## src/rtl/ddi_phase_scheduler.sv

```systemverilog
// ddi_phase_scheduler
// Times the residency of each diverging-diamond FSM state, alternates the two
// normal phases and arbitrates east/west priority demand into PRIORITY phases.
// Two PRIORITY phases are never granted back to back.

module ddi_phase_scheduler #(
    parameter int ALL_RED_CYC    = 2,
    parameter int GREEN_CYC      = 30,
    parameter int YELLOW_CYC     = 4,
    parameter int PRIO_GREEN_CYC = 15,
    parameter int CNT_W          = 16
) (
    input  logic       clk,
    input  logic       rst,
    input  logic [3:0] state_in,
    input  logic       east_req,
    input  logic       west_req,
    input  logic       maint_req,
    output logic       timing_done,
    output logic [1:0] phase,
    output logic       sync,
    output logic       maintenance,
    output logic       east_served,
    output logic       west_served
);

    // FSM state codes
    localparam logic [3:0] ST_ALL_RED     = 4'd0;
    localparam logic [3:0] ST_P1_GREEN    = 4'd1;
    localparam logic [3:0] ST_P1_YELLOW   = 4'd2;
    localparam logic [3:0] ST_P2_GREEN    = 4'd3;
    localparam logic [3:0] ST_P2_YELLOW   = 4'd4;
    localparam logic [3:0] ST_EB_GREEN    = 4'd5;
    localparam logic [3:0] ST_EB_YELLOW   = 4'd6;
    localparam logic [3:0] ST_WB_GREEN    = 4'd7;
    localparam logic [3:0] ST_WB_YELLOW   = 4'd8;
    localparam logic [3:0] ST_MAINTENANCE = 4'd9;

    // phase / sync codes
    localparam logic [1:0] PH_1        = 2'd0;
    localparam logic [1:0] PH_2        = 2'd1;
    localparam logic [1:0] PH_PRIORITY = 2'd2;
    localparam logic       SY_EAST     = 1'b0;
    localparam logic       SY_WEST     = 1'b1;

    // Last residency index of each timed state (duration minus one)
    localparam logic [CNT_W-1:0] AR_LAST    = CNT_W'(ALL_RED_CYC - 1);
    localparam logic [CNT_W-1:0] GREEN_LAST = CNT_W'(GREEN_CYC - 1);
    localparam logic [CNT_W-1:0] YEL_LAST   = CNT_W'(YELLOW_CYC - 1);
    localparam logic [CNT_W-1:0] PRIO_LAST  = CNT_W'(PRIO_GREEN_CYC - 1);
    localparam logic [CNT_W-1:0] CNT_ONE    = {{(CNT_W-1){1'b0}}, 1'b1};
    localparam logic [CNT_W-1:0] CNT_MAX    = {CNT_W{1'b1}};

    logic [3:0]       prev_state_q;
    logic             first_q;
    logic [CNT_W-1:0] res_q, res_d;
    logic [CNT_W-1:0] r_s;
    logic [CNT_W-1:0] dur_last_s;
    logic             dur_vld_s;
    logic             entry_s;
    logic             decide_s;

    logic             east_pend_q, east_pend_d;
    logic             west_pend_q, west_pend_d;
    logic             last_norm_q, last_norm_d;   // 0: PHASE_1, 1: PHASE_2
    logic             last_prio_q, last_prio_d;
    logic             rr_q, rr_d;                 // 0: east next, 1: west next
    logic [1:0]       phase_q, phase_d;
    logic             sync_q, sync_d;
    logic             maint_q;
    logic             east_served_q, west_served_q;

    // first_q makes the first cycle out of reset an entry cycle
    assign entry_s  = first_q | (state_in != prev_state_q);
    assign r_s      = entry_s ? {CNT_W{1'b0}} : res_q;
    assign decide_s = entry_s & (state_in == ST_ALL_RED);

    // Residency duration lookup for the observed state
    always_comb begin
        dur_vld_s  = 1'b1;
        dur_last_s = {CNT_W{1'b0}};
        case (state_in)
            ST_ALL_RED:                 dur_last_s = AR_LAST;
            ST_P1_GREEN, ST_P2_GREEN:   dur_last_s = GREEN_LAST;
            ST_P1_YELLOW, ST_P2_YELLOW,
            ST_EB_YELLOW, ST_WB_YELLOW: dur_last_s = YEL_LAST;
            ST_EB_GREEN, ST_WB_GREEN:   dur_last_s = PRIO_LAST;
            ST_MAINTENANCE:             dur_vld_s  = 1'b0;
            default:                    dur_vld_s  = 1'b0;
        endcase
    end

    assign timing_done = dur_vld_s & ~maint_q & (r_s == dur_last_s);

    // Next residency index: held at zero during maintenance, saturating otherwise
    always_comb begin
        res_d = r_s;
        if (maint_q) begin
            res_d = {CNT_W{1'b0}};
        end else if (r_s != CNT_MAX) begin
            res_d = r_s + CNT_ONE;
        end else begin
            res_d = r_s;
        end
    end

    // Pending demand: clearing on green entry overrides a same-cycle request
    always_comb begin
        east_pend_d = east_pend_q;
        west_pend_d = west_pend_q;
        if (entry_s && (state_in == ST_EB_GREEN)) begin
            east_pend_d = 1'b0;
        end else if (east_req && (state_in != ST_EB_GREEN) && (state_in != ST_EB_YELLOW)) begin
            east_pend_d = 1'b1;
        end else begin
            east_pend_d = east_pend_q;
        end
        if (entry_s && (state_in == ST_WB_GREEN)) begin
            west_pend_d = 1'b0;
        end else if (west_req && (state_in != ST_WB_GREEN) && (state_in != ST_WB_YELLOW)) begin
            west_pend_d = 1'b1;
        end else begin
            west_pend_d = west_pend_q;
        end
    end

    // Phase decision taken on the ALL_RED entry cycle
    always_comb begin
        phase_d     = phase_q;
        sync_d      = sync_q;
        last_norm_d = last_norm_q;
        last_prio_d = last_prio_q;
        rr_d        = rr_q;
        if (decide_s) begin
            if ((east_pend_q || west_pend_q) && !last_prio_q) begin
                phase_d     = PH_PRIORITY;
                last_prio_d = 1'b1;
                if (east_pend_q && west_pend_q) begin
                    sync_d = rr_q ? SY_WEST : SY_EAST;
                    rr_d   = ~rr_q;
                end else if (east_pend_q) begin
                    sync_d = SY_EAST;
                end else begin
                    sync_d = SY_WEST;
                end
            end else begin
                phase_d     = last_norm_q ? PH_1 : PH_2;
                last_norm_d = ~last_norm_q;
                last_prio_d = 1'b0;
            end
        end else begin
            phase_d = phase_q;
        end
    end

    // State register for residency, arbitration and registered outputs
    always_ff @(posedge clk or posedge rst) begin
        if (rst) begin
            prev_state_q  <= ST_ALL_RED;
            first_q       <= 1'b1;
            res_q         <= {CNT_W{1'b0}};
            east_pend_q   <= 1'b0;
            west_pend_q   <= 1'b0;
            last_norm_q   <= 1'b1;
            last_prio_q   <= 1'b0;
            rr_q          <= 1'b0;
            phase_q       <= PH_1;
            sync_q        <= SY_EAST;
            maint_q       <= 1'b0;
            east_served_q <= 1'b0;
            west_served_q <= 1'b0;
        end else begin
            prev_state_q  <= state_in;
            first_q       <= 1'b0;
            res_q         <= res_d;
            east_pend_q   <= east_pend_d;
            west_pend_q   <= west_pend_d;
            last_norm_q   <= last_norm_d;
            last_prio_q   <= last_prio_d;
            rr_q          <= rr_d;
            phase_q       <= phase_d;
            sync_q        <= sync_d;
            maint_q       <= maint_req;
            east_served_q <= entry_s & (state_in == ST_EB_GREEN);
            west_served_q <= entry_s & (state_in == ST_WB_GREEN);
        end
    end

    assign phase       = phase_q;
    assign sync        = sync_q;
    assign maintenance = maint_q;
    assign east_served = east_served_q;
    assign west_served = west_served_q;

endmodule

```

## config.mk

```make
export PLATFORM = ihp-sg13g2
export DESIGN_NAME = ddi_phase_scheduler
export DESIGN_NICKNAME = d
export VERILOG_FILES = /design/src/rtl/ddi_phase_scheduler.sv
export SDC_FILE = /design/constraint.sdc
export NUM_CORES = 1
export LEC_CHECK = 0
export BUFFER_PORTS_ARGS = -buffer_cell sg13g2_buf_2
export CAP_MARGIN = 20
export CORE_MARGIN = 20
export CORE_UTILIZATION = 55
export CTS_BUF_LIST = sg13g2_buf_8
export DETAILED_ROUTE_END_ITERATION = 12
export PLACE_DENSITY = 0.79
export SYNTH_ARGS = -nofsm -noshare
export SYNTH_HDL_FRONTEND = slang
export SYNTH_SLANG_ARGS = --single-unit
```

## constraint.sdc

```tcl
create_clock -name clk -period 2.35 [get_ports clk]
set_input_delay 0.47 -clock clk [delete_from_list [all_inputs] [get_ports clk]]
set_output_delay 0.47 -clock clk [all_outputs]
set_load 0.02 [all_outputs]
```

## Word-level counts from Yosys, hierarchy flattened

Index checks and enable logic that the tools add are counted.

- Register bits: 32
- Latch bits: 0
- Memory bits (writable): 0
- ROM bits: 0
- Input bits: 9
- Output and inout port bits: 7
- Word-level logic and storage cells: 74
- Memories: 0

- Add/subtract/negate cells: 1
- Multipliers: 0
- Div/mod/pow operators: 0
- Magnitude comparators: 0
- Equality and inequality tests: 15
- Shifts and indexed selects: 0
- Muxes and demuxes: 15
- Bitwise gates (word level): 10
- Reduce and logical (&&, ||, !) cells: 20

Operators by type and width:

| kind | number |
|---|---|
| $mux W16 | 3 |
| $pmux W5 S4 | 1 |
| $add A16 B1 Y16 const B | 1 |
| $eq A16 B16 Y1 | 1 |
| $eq A4 B3 Y1 const B | 4 |
| $ne A16 B16 Y1 const B | 1 |
| $ne A4 B3 Y1 const B | 3 |
| $mux W1 | 10 |
| $reduce_or A9 Y1 | 1 |
| $eq A4 B2 Y1 const B | 2 |
| $logic_and A1 B1 Y1 | 8 |
| $and A1 B1 Y1 | 5 |
| $eq A4 B1 Y1 const B | 1 |
| $eq A4 B4 Y1 const B | 1 |
| $logic_not A4 Y1 | 1 |
| $ne A4 B4 Y1 | 1 |
| $ne A4 B4 Y1 const B | 1 |
| $not A1 Y1 | 4 |
| $reduce_and A2 Y1 | 2 |
| $reduce_bool A2 Y1 | 2 |
| $reduce_or A2 Y1 | 2 |
| $reduce_or A4 Y1 | 1 |
| $reduce_and A3 Y1 | 1 |
| $mux W2 | 1 |
| 3 further kinds | 3 |

## Depth between registers and ports, before layout

Gate-level depths: netlist of run 1.

- Word-level depth: 6
- Mapped depth: 7
- Mapped depth without buffers: 5

## Least setup slack after synthesis of run 1

No wires, ideal clock.

- Path kind: input -> output
- Start point: in state_in[0]
- End point: out timing_done
- Arrival: 1.340 ns
- Data required time: 1.880 ns
- Setup slack: 0.540 ns
- Stages: 6
- Buffers on the path: 1
- Cell sequence: buf_2 xnor2_1 nand3_1 nor2_1 nand3_1 a221oi_1

- Word-level cells in the longest chain between the ends: 5
- Elaborated cells between the ends (all ways): 21
- Classes of those cells: eq/ne (10); mux (3); bitwise (3); reduce/logical (5)

RTL lines:

| element | RTL line | RTL |
|---|---|---|
| start, declared | 15 | `input logic [3:0] state_in,` |
| $eq A4 B2 Y1 (tied with other cells) | 82 | `case (state_in)` |
| $reduce_or A4 Y1 (tied with other cells) | n/a |  |
| $pmux W5 S4 (tied with other cells) | 82 |  |
| $eq A16 B16 Y1 or $and A1 B1 Y1 (tied branches) | 93 | `assign timing_done = dur_vld_s & ~maint_q & (r_s == dur_last_s);` |
| $and A1 B1 Y1 (*) | 93 |  |
| end, declared | 19 | `output logic timing_done,` |

Every way passes the cells marked *; elsewhere a longest branch is shown, timed or not.

## Final worst setup path of run 1

- Start point: in state_in[3]
- End point: out timing_done

The elaborated chain is that of the path after synthesis.

==> results of run 1 <==
-- power by group through the flow --
stage | combinational [mW] | clock, mW | sequential (mW)
6_report | 0.0941 | 0.427 | 0.779
5_1_grt | 0.107 | 0.458 | 0.781
4_1_cts | 0.0952 | 0.435 | 0.779
3_5_place_dp | 0.0950 | 0 | 0.784
3_3_place_gp | 0.0913 | 0 | 0.784
2_1_floorplan | 0.0545 | 0 | 0.790
-- state kept, by name, indices dropped and copies added (netlist names) --
register,cells
last_norm_q,1
prev_state_q,4
res_q,16
first_q,1
east_pend_q,1
phase,1
west_pend_q,1
rr_q,1
sync,1
east_served,1
last_prio_q,1
maintenance,1
west_served,1
-- cell type report --
type                       count  area (um^2)
multi-input combinational    124         1270
clock buffer                   9          212
clock inverter                 1         5.44
timing repair buffer          24          201
inverter                       9         49.0
fill                         259         1670
sequential                    31         1520
tie                            1         7.26
-- per-stage QoR --
stage,std cells,power [mW],worst slack (ps)
floorplan,172,0.844,540
global placement,189,0.875,487
detailed placement,189,0.879,410
CTS,199,1.31,403
global route,199,1.35,288
finish,199,1.30,392
-- placed cells by master, fill, tap and decap left out, types with 2 or more instances in the layout --
cell,n
nand4_1,3
and2_1,5
mux2_1,2
inv_1,10
buf_2,15
buf_1,9
o21ai_1,9
a21o_1,4
nor3_1,12
xnor2_1,8
nand2_1,11
dfrbpq_1,31
nor2b_1,4
a21oi_1,17
xor2_1,5
nand3_1,7
or3_1,3
nor4_1,2
nand3b_1,2
buf_8,9
nand2b_1,2
nor2_1,15
-- layer usage --
metal	GRT usage	wire, um
Metal5	0	0
Metal4	0	162
Metal3	0.0741	1890
Metal2	0.168	2700
-- critical path, stage by stage --
cell and delay, ps:
buf_2 80, buf_1 140, nand2b_1 150, nor3_1 110
a22oi_1 90, a21o_1 140, a221oi_1 160, buf_2 140
-- cells by family (layout without fill, tap and decap cells) --
family	after synthesis	count (layout)	synth area share
AOI/OAI and AO/OA	32	32	0.107
xor gates and xnor gates	13	13	0.0647
buffers and inverters	16	43	0.0423
DFF	31	31	0.521
muxes	3	3	0.0193
other	1	1	0.00249
and+or+nand+nor	76	76	0.244
-- final timing paths --
kind	startpoint	endpoint	slack, ps	cells past startpoint
worst max-delay path	state_in[3]	timing_done	390	8
worst min-delay path	last_norm_q	last_norm_q	280	1
worst max register to register	res_q[1]	res_q[14]	890	5
worst min register to register	last_norm_q	last_norm_q	280	1
max in group asynchronous	rst	res_q[3]	1230	4
min in group asynchronous	rst	phase[0]	590	2
==> results.ini, run 1 <==
[synth]
synth_commonest_cells=31 x dfrbpq_1, 17 x a21oi_1, 15 x nor2_1, 12 x nor3_1, 11 x nand2_1
netlist_area_um2=2920
synth-seq-cells=31
syn-mean-instance-area_um2=17.0
synth.most_common_cell=dfrbpq_1
synthDistinctLibCells=36
synthCells=172
synth_nets=181
yosys-top-cells-area=dfrbpq_1 52%, a21oi_1 5.3%, xnor2_1 4.0%
synth_top_area_frac=0.521
yosys_most_used_dff=dfrbpq_1
synth_top_area_cell=dfrbpq_1
ys_seq_area_frac=0.521
yosysWarnings=1

[power_and_ir_drop]
p_int_mw=1.08
power_density_nw_per_um2=399
peakVddDrop_mv=4.51
clkPwrFrac=0.328
switching_share=0.166
pwr-share-seq=0.599
pwr-share-comb=0.072
p_sw_mw=0.216
leakage_nw=118

[timing]
drv_fanout=0
fin_hold_ws_ps=275
setup-violations-final=0
maxSlewHeadroom=0.846
hold_violations=0
period_minus_slack_ps=1960
tightest_slew_ps=386
drv_slew=0
max_freq_mhz=511
grt_setup_unrepaired=no
fin_setup_tns_ps=0
skew_ps=2.41
fin_crit_sh=0.833

[die]
rows=18
core_area_um2=4930
well_tap_count=0
die_w_um=113
die-area_um2=12700
start_util=0.592
die_y_um=113
num_io_pins=16

[clocking]
cts_made_buffers=9
clk_path_buf_depth=2
clkSinkCount=31
clk_pin_slew_ps=20
cts_root_buf=buf_8
cts_resized=0
postCtsSetupRepairBufs=0
clk_latency_ps=160
h-tree-depth=3
hold_buffers=0
cts_tree=built

[detailed_routing]
drt_iter0_drc=106
num_vias=1294
wl_per_cell_um=23.9
drtPass1Iterations=4
drc=0
wirelength_um=4750
vias_per_cell=6.50
ant_nets=0

[placed_design]
dp_hpwl_um=3420
port-buffer-count=15
place_area_um2=3040
place.gp.congestion=0.464

[global_routing]
grt_pass1_wl_um=7860
gr-total-overflow=0
grt_pass1_vias=1250
grt_usage=0.0574
grt_max_degree=9
antenna_found_initial=0

[outcome]
status=complete, no violations

[min_path]
hold_class=register to register

[flow_run]
maxCapViolations=0

[worst_setup_path]
path_class=input pin to output pin
path_max_fanout=7
start_kind=input pin
critPathCaptureType=output pin
worstPathRequired_ps=1880
arrival_ps=1490

[layout]
areaGrowthSynthToFinish_pct=11.8
finish.utilization=0.662
num_antenna_cells=0
finalNetCount=209
drive_above_1_share=0.156
final_cell_area_um2=3260

No activity file was read; power rests on OpenSTA's default activity.
==> inputs of run 2 (changes only) <==
Clock period 2.35 ns to 2 ns, I/O delays scaled along.
==> run 2 against run 1 <==
  * Via count shrank 4.6%
  * Critical path depth stayed put
  * Cell count up 1.0%
  * Clock power rose by 17%
  * Critical path type unchanged
  * Largest cell class unchanged
  * Largest power group unchanged
  * Highest routed layer unchanged
==> results.ini, run 2 (synthesized netlist as in run 1, its figures left out) <==
[outcome]
status=complete, no violations

[detailed_routing]
wirelength_um=4390  ; -7.6%
ant_nets=0  ; unchanged
vias_per_cell=6.14  ; -5.6%
wl_metal3_um=1810  ; -4.2%
num_vias=1234  ; -4.6%
metal2Wirelength_um=2490  ; -7.7%
drtPass1Iterations=4  ; unchanged
drt_iter0_drc=52  ; -51%
drc=0  ; unchanged
wl_per_cell_um=21.9  ; -8.5%
route.metal4.wl_um=89  ; -45%

[clocking]
h-tree-depth=3  ; unchanged
cts_root_buf=buf_8
cts_made_buffers=9  ; unchanged
cts_resized=0  ; unchanged
hold_buffers=0  ; unchanged
clk_pin_slew_ps=20  ; about the same
clk_latency_ps=170  ; about the same
postCtsSetupRepairBufs=0  ; unchanged
clk_path_buf_depth=2  ; unchanged
clkSinkCount=31  ; unchanged
cts_tree=built

[worst_setup_path]
start_kind=input pin
critPathCaptureType=output pin
path_max_fanout=8  ; +1
worstPathRequired_ps=1600  ; -280 ps
path_class=input pin to output pin
arrival_ps=1380  ; -110 ps

[layout]
largest_reg_flops=16  ; unchanged
num_antenna_cells=0  ; unchanged
areaGrowthSynthToFinish_pct=12.3
fillers=248  ; -4.2%
final_cell_mix=31 x dfrbpq_1, 17 x a21oi_1, 15 x nor2_1, 15 x buf_2, 12 x nor3_1
top_register=res_q
drive_above_1_share=0.154  ; -0.00155
final_cell_area_um2=3280  ; +0.45%
finalNetCount=211  ; +0.96%
reg_top3=res_q x16, prev_state_q x4
final_common_cell=dfrbpq_1

[placed_design]
dp_hpwl_um=3400  ; -0.57%
post-place-ws_ps=228  ; -182 ps
place.gp.congestion=0.464  ; about the same
port-buffer-count=15  ; unchanged
place_area_um2=3060  ; +0.48%

[timing]
hold_violations=0  ; unchanged
setup-violations-final=0  ; unchanged
tightest_slew_ps=402  ; +15.6 ps
period_minus_slack_ps=1780
drv_fanout=0  ; unchanged
max_freq_mhz=561
drv_slew=0  ; unchanged
skew_ps=2.18  ; -0.232 ps
maxSlewHeadroom=0.840  ; -0.00621
finalWorstSetupSlack_ps=218  ; -174 ps
fin_setup_tns_ps=0  ; unchanged
fin_crit_sh=0.891
grt_setup_unrepaired=no

[die]
die-area_um2=12700  ; unchanged
core_area_um2=4930  ; unchanged
num_io_pins=16  ; unchanged
well_tap_count=0  ; unchanged
start_util=0.592  ; unchanged
die_y_um=113  ; unchanged
rows=18  ; unchanged
die_w_um=113  ; unchanged

[global_routing]
groute.layer.metal4.usage=0  ; unchanged
grt_use_metal3=0.0810  ; +0.00690
gr-total-overflow=0  ; unchanged
grt_pass1_vias=1278  ; +2.2%
busiest_layer=Metal2
grt_pass1_wl_um=7570  ; -3.8%
grt_max_degree=9  ; unchanged
antenna_found_initial=0  ; unchanged
grt_usage=0.0554  ; -0.00207
grt_use_metal2=0.150  ; -0.0189

[power_and_ir_drop]
power_density_nw_per_um2=466  ; +17%
peakVddDrop_mv=3.88  ; -14%
leakage_nw=121  ; +2.5%

[min_path]
hold_class=register to register

[flow_run]
maxCapViolations=0  ; unchanged

run 2: worst paths after layout:
| kind | startpoint | to | slack, ps | cells past startpoint |
|---|---|---|---|---|
| max in group asynchronous | rst | prev_state_q[0] | 1120 | 3 |
| min in group asynchronous | rst | res_q[6] | 590 | 2 |
| worst max-delay path | state_in[3] | timing_done | 220 | 8 |
| worst max register to register | res_q[1] | res_q[11] | 590 | 5 |
| worst min register to register | phase[0] | phase[0] | 280 | 2 |
| worst min-delay path | phase[0] | phase[0] | 280 | 2 |
run 2: report_power, final:
part	internal (mW)	switching, mW	total (mW)
combinational	0.0478	0.0633	0.111
clock	0.330	0.169	0.500
sequential	0.895	0.0212	0.917
run 2: cell type report:
cell class | instances | area [um^2] | area share
tie | 1 | 7.26 | 0.00221
clock buffer | 9 | 212 | 0.0648
clock inverter | 1 | 5.44 | 0.00166
multi-input combinational | 124 | 1270 | 0.387
inverter | 9 | 49.0 | 0.0150
timing repair buffer | 26 | 216 | 0.0659
sequential | 31 | 1520 | 0.463
run 2: metal layers:
metal	up-vias	part of all wire
Metal2	537	0.57
Metal5	-	0
Metal4	0	0.020
Metal1	675	-
Metal3	22	0.41
run 2: metrics by stage:
| step | hold WS [ps] | std cells | util | power [mW] |
|---|---|---|---|---|
| floorplan | 257 | 172 | - | 0.992 |
| global placement | 269 | 191 | 0.620 | 1.03 |
| detailed placement | 277 | 191 | 0.620 | 1.04 |
| CTS | 284 | 201 | 0.664 | 1.54 |
| global route | 298 | 201 | 0.664 | 1.58 |
| finish | 282 | 201 | 0.664 | 1.53 |
run 2: critical path: stages:
cell	delay (ps)
buf_2	80
buf_1	140
nand2b_1	150
nor3_1	110
a22oi_1	100
a21o_1	140
a221oi_1	140
buf_2	130
==> inputs of run 3 (changes only) <==
--- a/config.mk
+++ b/config.mk
@@ -10,5 +10,5 @@
 export CORE_MARGIN = 20
 export CORE_UTILIZATION = 55
-export CTS_BUF_LIST = sg13g2_buf_8
+export CTS_BUF_LIST = sg13g2_buf_16
 export DETAILED_ROUTE_END_ITERATION = 12
 export PLACE_DENSITY = 0.79
==> constraint.sdc (replaced) <==
create_clock -name clk -period 2.2 [get_ports clk]
set_input_delay 0.22 -clock clk [delete_from_list [all_inputs] [get_ports clk]]
set_output_delay 0.22 -clock clk [all_outputs]
set_load 0.02 [all_outputs]
==> run 3 against run 2 <==
  * Count of clock-buffer cells in the layout unchanged
  * Worst setup slack better by 470 ps
  * Critical path type is now register to output pin
  * Clock power grew 59%
  * Via count rose by 5.8%
  * Critical path depth fell by 2
  * Sequential power is 9.2% lower
  * Register-to-register slack improved by 170 ps
  * Die area stayed put
==> results.ini, run 3 (synthesized netlist as in run 1, its figures left out) <==
[detailed_routing]
vias_per_cell=6.56  ; +6.8%
drtPass1Iterations=4  ; unchanged
wl_per_cell_um=24.1  ; +10%
drt_iter0_drc=106  ; +100%
num_vias=1305  ; +5.8%
ant_nets=0  ; unchanged
drc=0  ; unchanged
wirelength_um=4800  ; +9.2%

[global_routing]
gr-total-overflow=0  ; unchanged
grt_pass1_vias=1211  ; -5.2%
antenna_found_initial=0  ; unchanged
grt_usage=0.0569  ; +0.00149
grt_max_degree=9  ; unchanged
grt_pass1_wl_um=7660  ; +1.2%

[worst_setup_path]
arrival_ps=1290  ; -90 ps
start_kind=register
path_max_fanout=4  ; -4
r2r_cells=5  ; unchanged
worstPathRequired_ps=1980  ; +380 ps
cp-startpoint=prev_state_q[1]
critPathCaptureType=output pin
reg2reg_slack_ps=760  ; +170 ps
r2r-start=res_q[1]
path_class=register to output pin
worst_r2r_endpoint=res_q[11]

[clocking]
postCtsSetupRepairBufs=0  ; unchanged
cts_tree=built
cts_resized=0  ; unchanged
clkSinkCount=31  ; unchanged
h-tree-depth=3  ; unchanged
clk_path_buf_depth=2  ; unchanged
clk_pin_slew_ps=20  ; about the same
clk_latency_ps=160  ; about the same
cts_made_buffers=9  ; unchanged
cts_root_buf=buf_16
hold_buffers=0  ; unchanged

[power_and_ir_drop]
p_sw_mw=0.279  ; +10%
p_int_mw=1.45  ; +14%
pwr-share-seq=0.481  ; -0.119
switching_share=0.161  ; -0.00467
pwr-share-comb=0.059  ; -0.014
peakVddDrop_mv=2.84  ; -27%
leakage_nw=121  ; -0.26%
clkPwrFrac=0.460  ; +0.133
power_density_nw_per_um2=501  ; +7.4%

[layout]
num_antenna_cells=0  ; unchanged
finish.utilization=0.701  ; +0.0368
final_common_cell=dfrbpq_1
finalNetCount=209  ; -0.95%
reg_top3=res_q x16, prev_state_q x4
final_cell_mix=31 x dfrbpq_1, 17 x a21oi_1, 15 x nor2_1, 15 x buf_2, 12 x nor3_1
largest_reg_flops=16  ; unchanged
areaGrowthSynthToFinish_pct=18.5
fillers=209  ; -16%
top_register=res_q
drive_above_1_share=0.156  ; +0.00155
final_cell_area_um2=3460  ; +5.5%

[timing]
hold_violations=0  ; unchanged
period_minus_slack_ps=1510
fin_crit_sh=0.686
grt_setup_unrepaired=no
setup-violations-final=0  ; unchanged
maxSlewHeadroom=0.852  ; +0.0123
fin_setup_tns_ps=0  ; unchanged
tightest_slew_ps=371  ; -30.9 ps
drv_fanout=0  ; unchanged
drv_slew=0  ; unchanged
max_freq_mhz=662
skew_ps=2.62  ; +0.440 ps

[die]
die_y_um=113  ; unchanged
rows=18  ; unchanged
die_w_um=113  ; unchanged
well_tap_count=0  ; unchanged
die-area_um2=12700  ; unchanged
start_util=0.592  ; unchanged
core_area_um2=4930  ; unchanged
num_io_pins=16  ; unchanged

[placed_design]
place_area_um2=3040  ; -0.47%
place.gp.congestion=0.464  ; about the same
dp_hpwl_um=3400  ; about the same
port-buffer-count=15  ; unchanged

[min_path]
hp-start=maint_req
holdPathEnd=maintenance
hold_class=input pin to register
whs_path_depth=1  ; -1

[flow_run]
maxCapViolations=0  ; unchanged

[outcome]
status=complete, no violations

-- run 3: power by group through the flow --
stage / Clock, mW / Combinational [mW] / Sequential (mW)
after floorplan: 0 / 0.0582 / 0.844
after global placement: 0 / 0.0977 / 0.838
after detailed placement: 0 / 0.101 / 0.838
after CTS: 0.805 / 0.103 / 0.833
after global routing: 0.823 / 0.114 / 0.837
final: 0.797 / 0.101 / 0.833
-- run 3: through the flow --
step / instances / power [mW] / setup slack [ps] / hold WS (ps)
floorplan: 172 / 0.902 / 890 / 252
global placement: 189 / 0.935 / 818 / 270
detailed placement: 189 / 0.939 / 693 / 279
CTS: 199 / 1.74 / 693 / 142
global route: 199 / 1.77 / 577 / 142
finish: 199 / 1.73 / 690 / 152
-- run 3: per-layer routing --
| layer | part of all wire | wire length [um] | global-route usage | vias up |
|---|---|---|---|---|
| Metal3 | 0.39 | 1890 | 0.0730 | 43 |
| Metal1 | - | - | - | 668 |
| Metal5 | 0.0015 | 7 | 0 | - |
| Metal4 | 0.034 | 162 | 0 | 2 |
| Metal2 | 0.57 | 2740 | 0.167 | 592 |
-- run 3: how the worst max path moves through the flow --
stage             endpoint  slack [ps]  cells after the start
6_report       timing_done         690                      6
5_1_grt        timing_done         580                      6
4_1_cts        timing_done         690                      6
3_5_place_dp     res_q[10]         690                      7
3_3_place_gp   timing_done         820                      8
2_1_floorplan  timing_done         890                      6
-- run 3: layout make-up --
cell class | count | area, um^2 | share of cell area
Clock inverter | 1 | 5.44 | 0.00157
Clock buffer | 9 | 408 | 0.118
Sequential cell | 31 | 1520 | 0.439
Tie cell | 1 | 7.26 | 0.00210
Timing Repair Buffer | 24 | 201 | 0.0582
Inverter | 9 | 49.0 | 0.0142
Multi-Input combinational cell | 124 | 1270 | 0.367
-- run 3: worst max-delay path, cell delays in order (launching register included) --
cell and delay (ps):
dfrbpq_1 180, xnor2_1 100, nand3_1 200, nor2_1 230
nand3_1 120, a221oi_1 170, buf_2 130
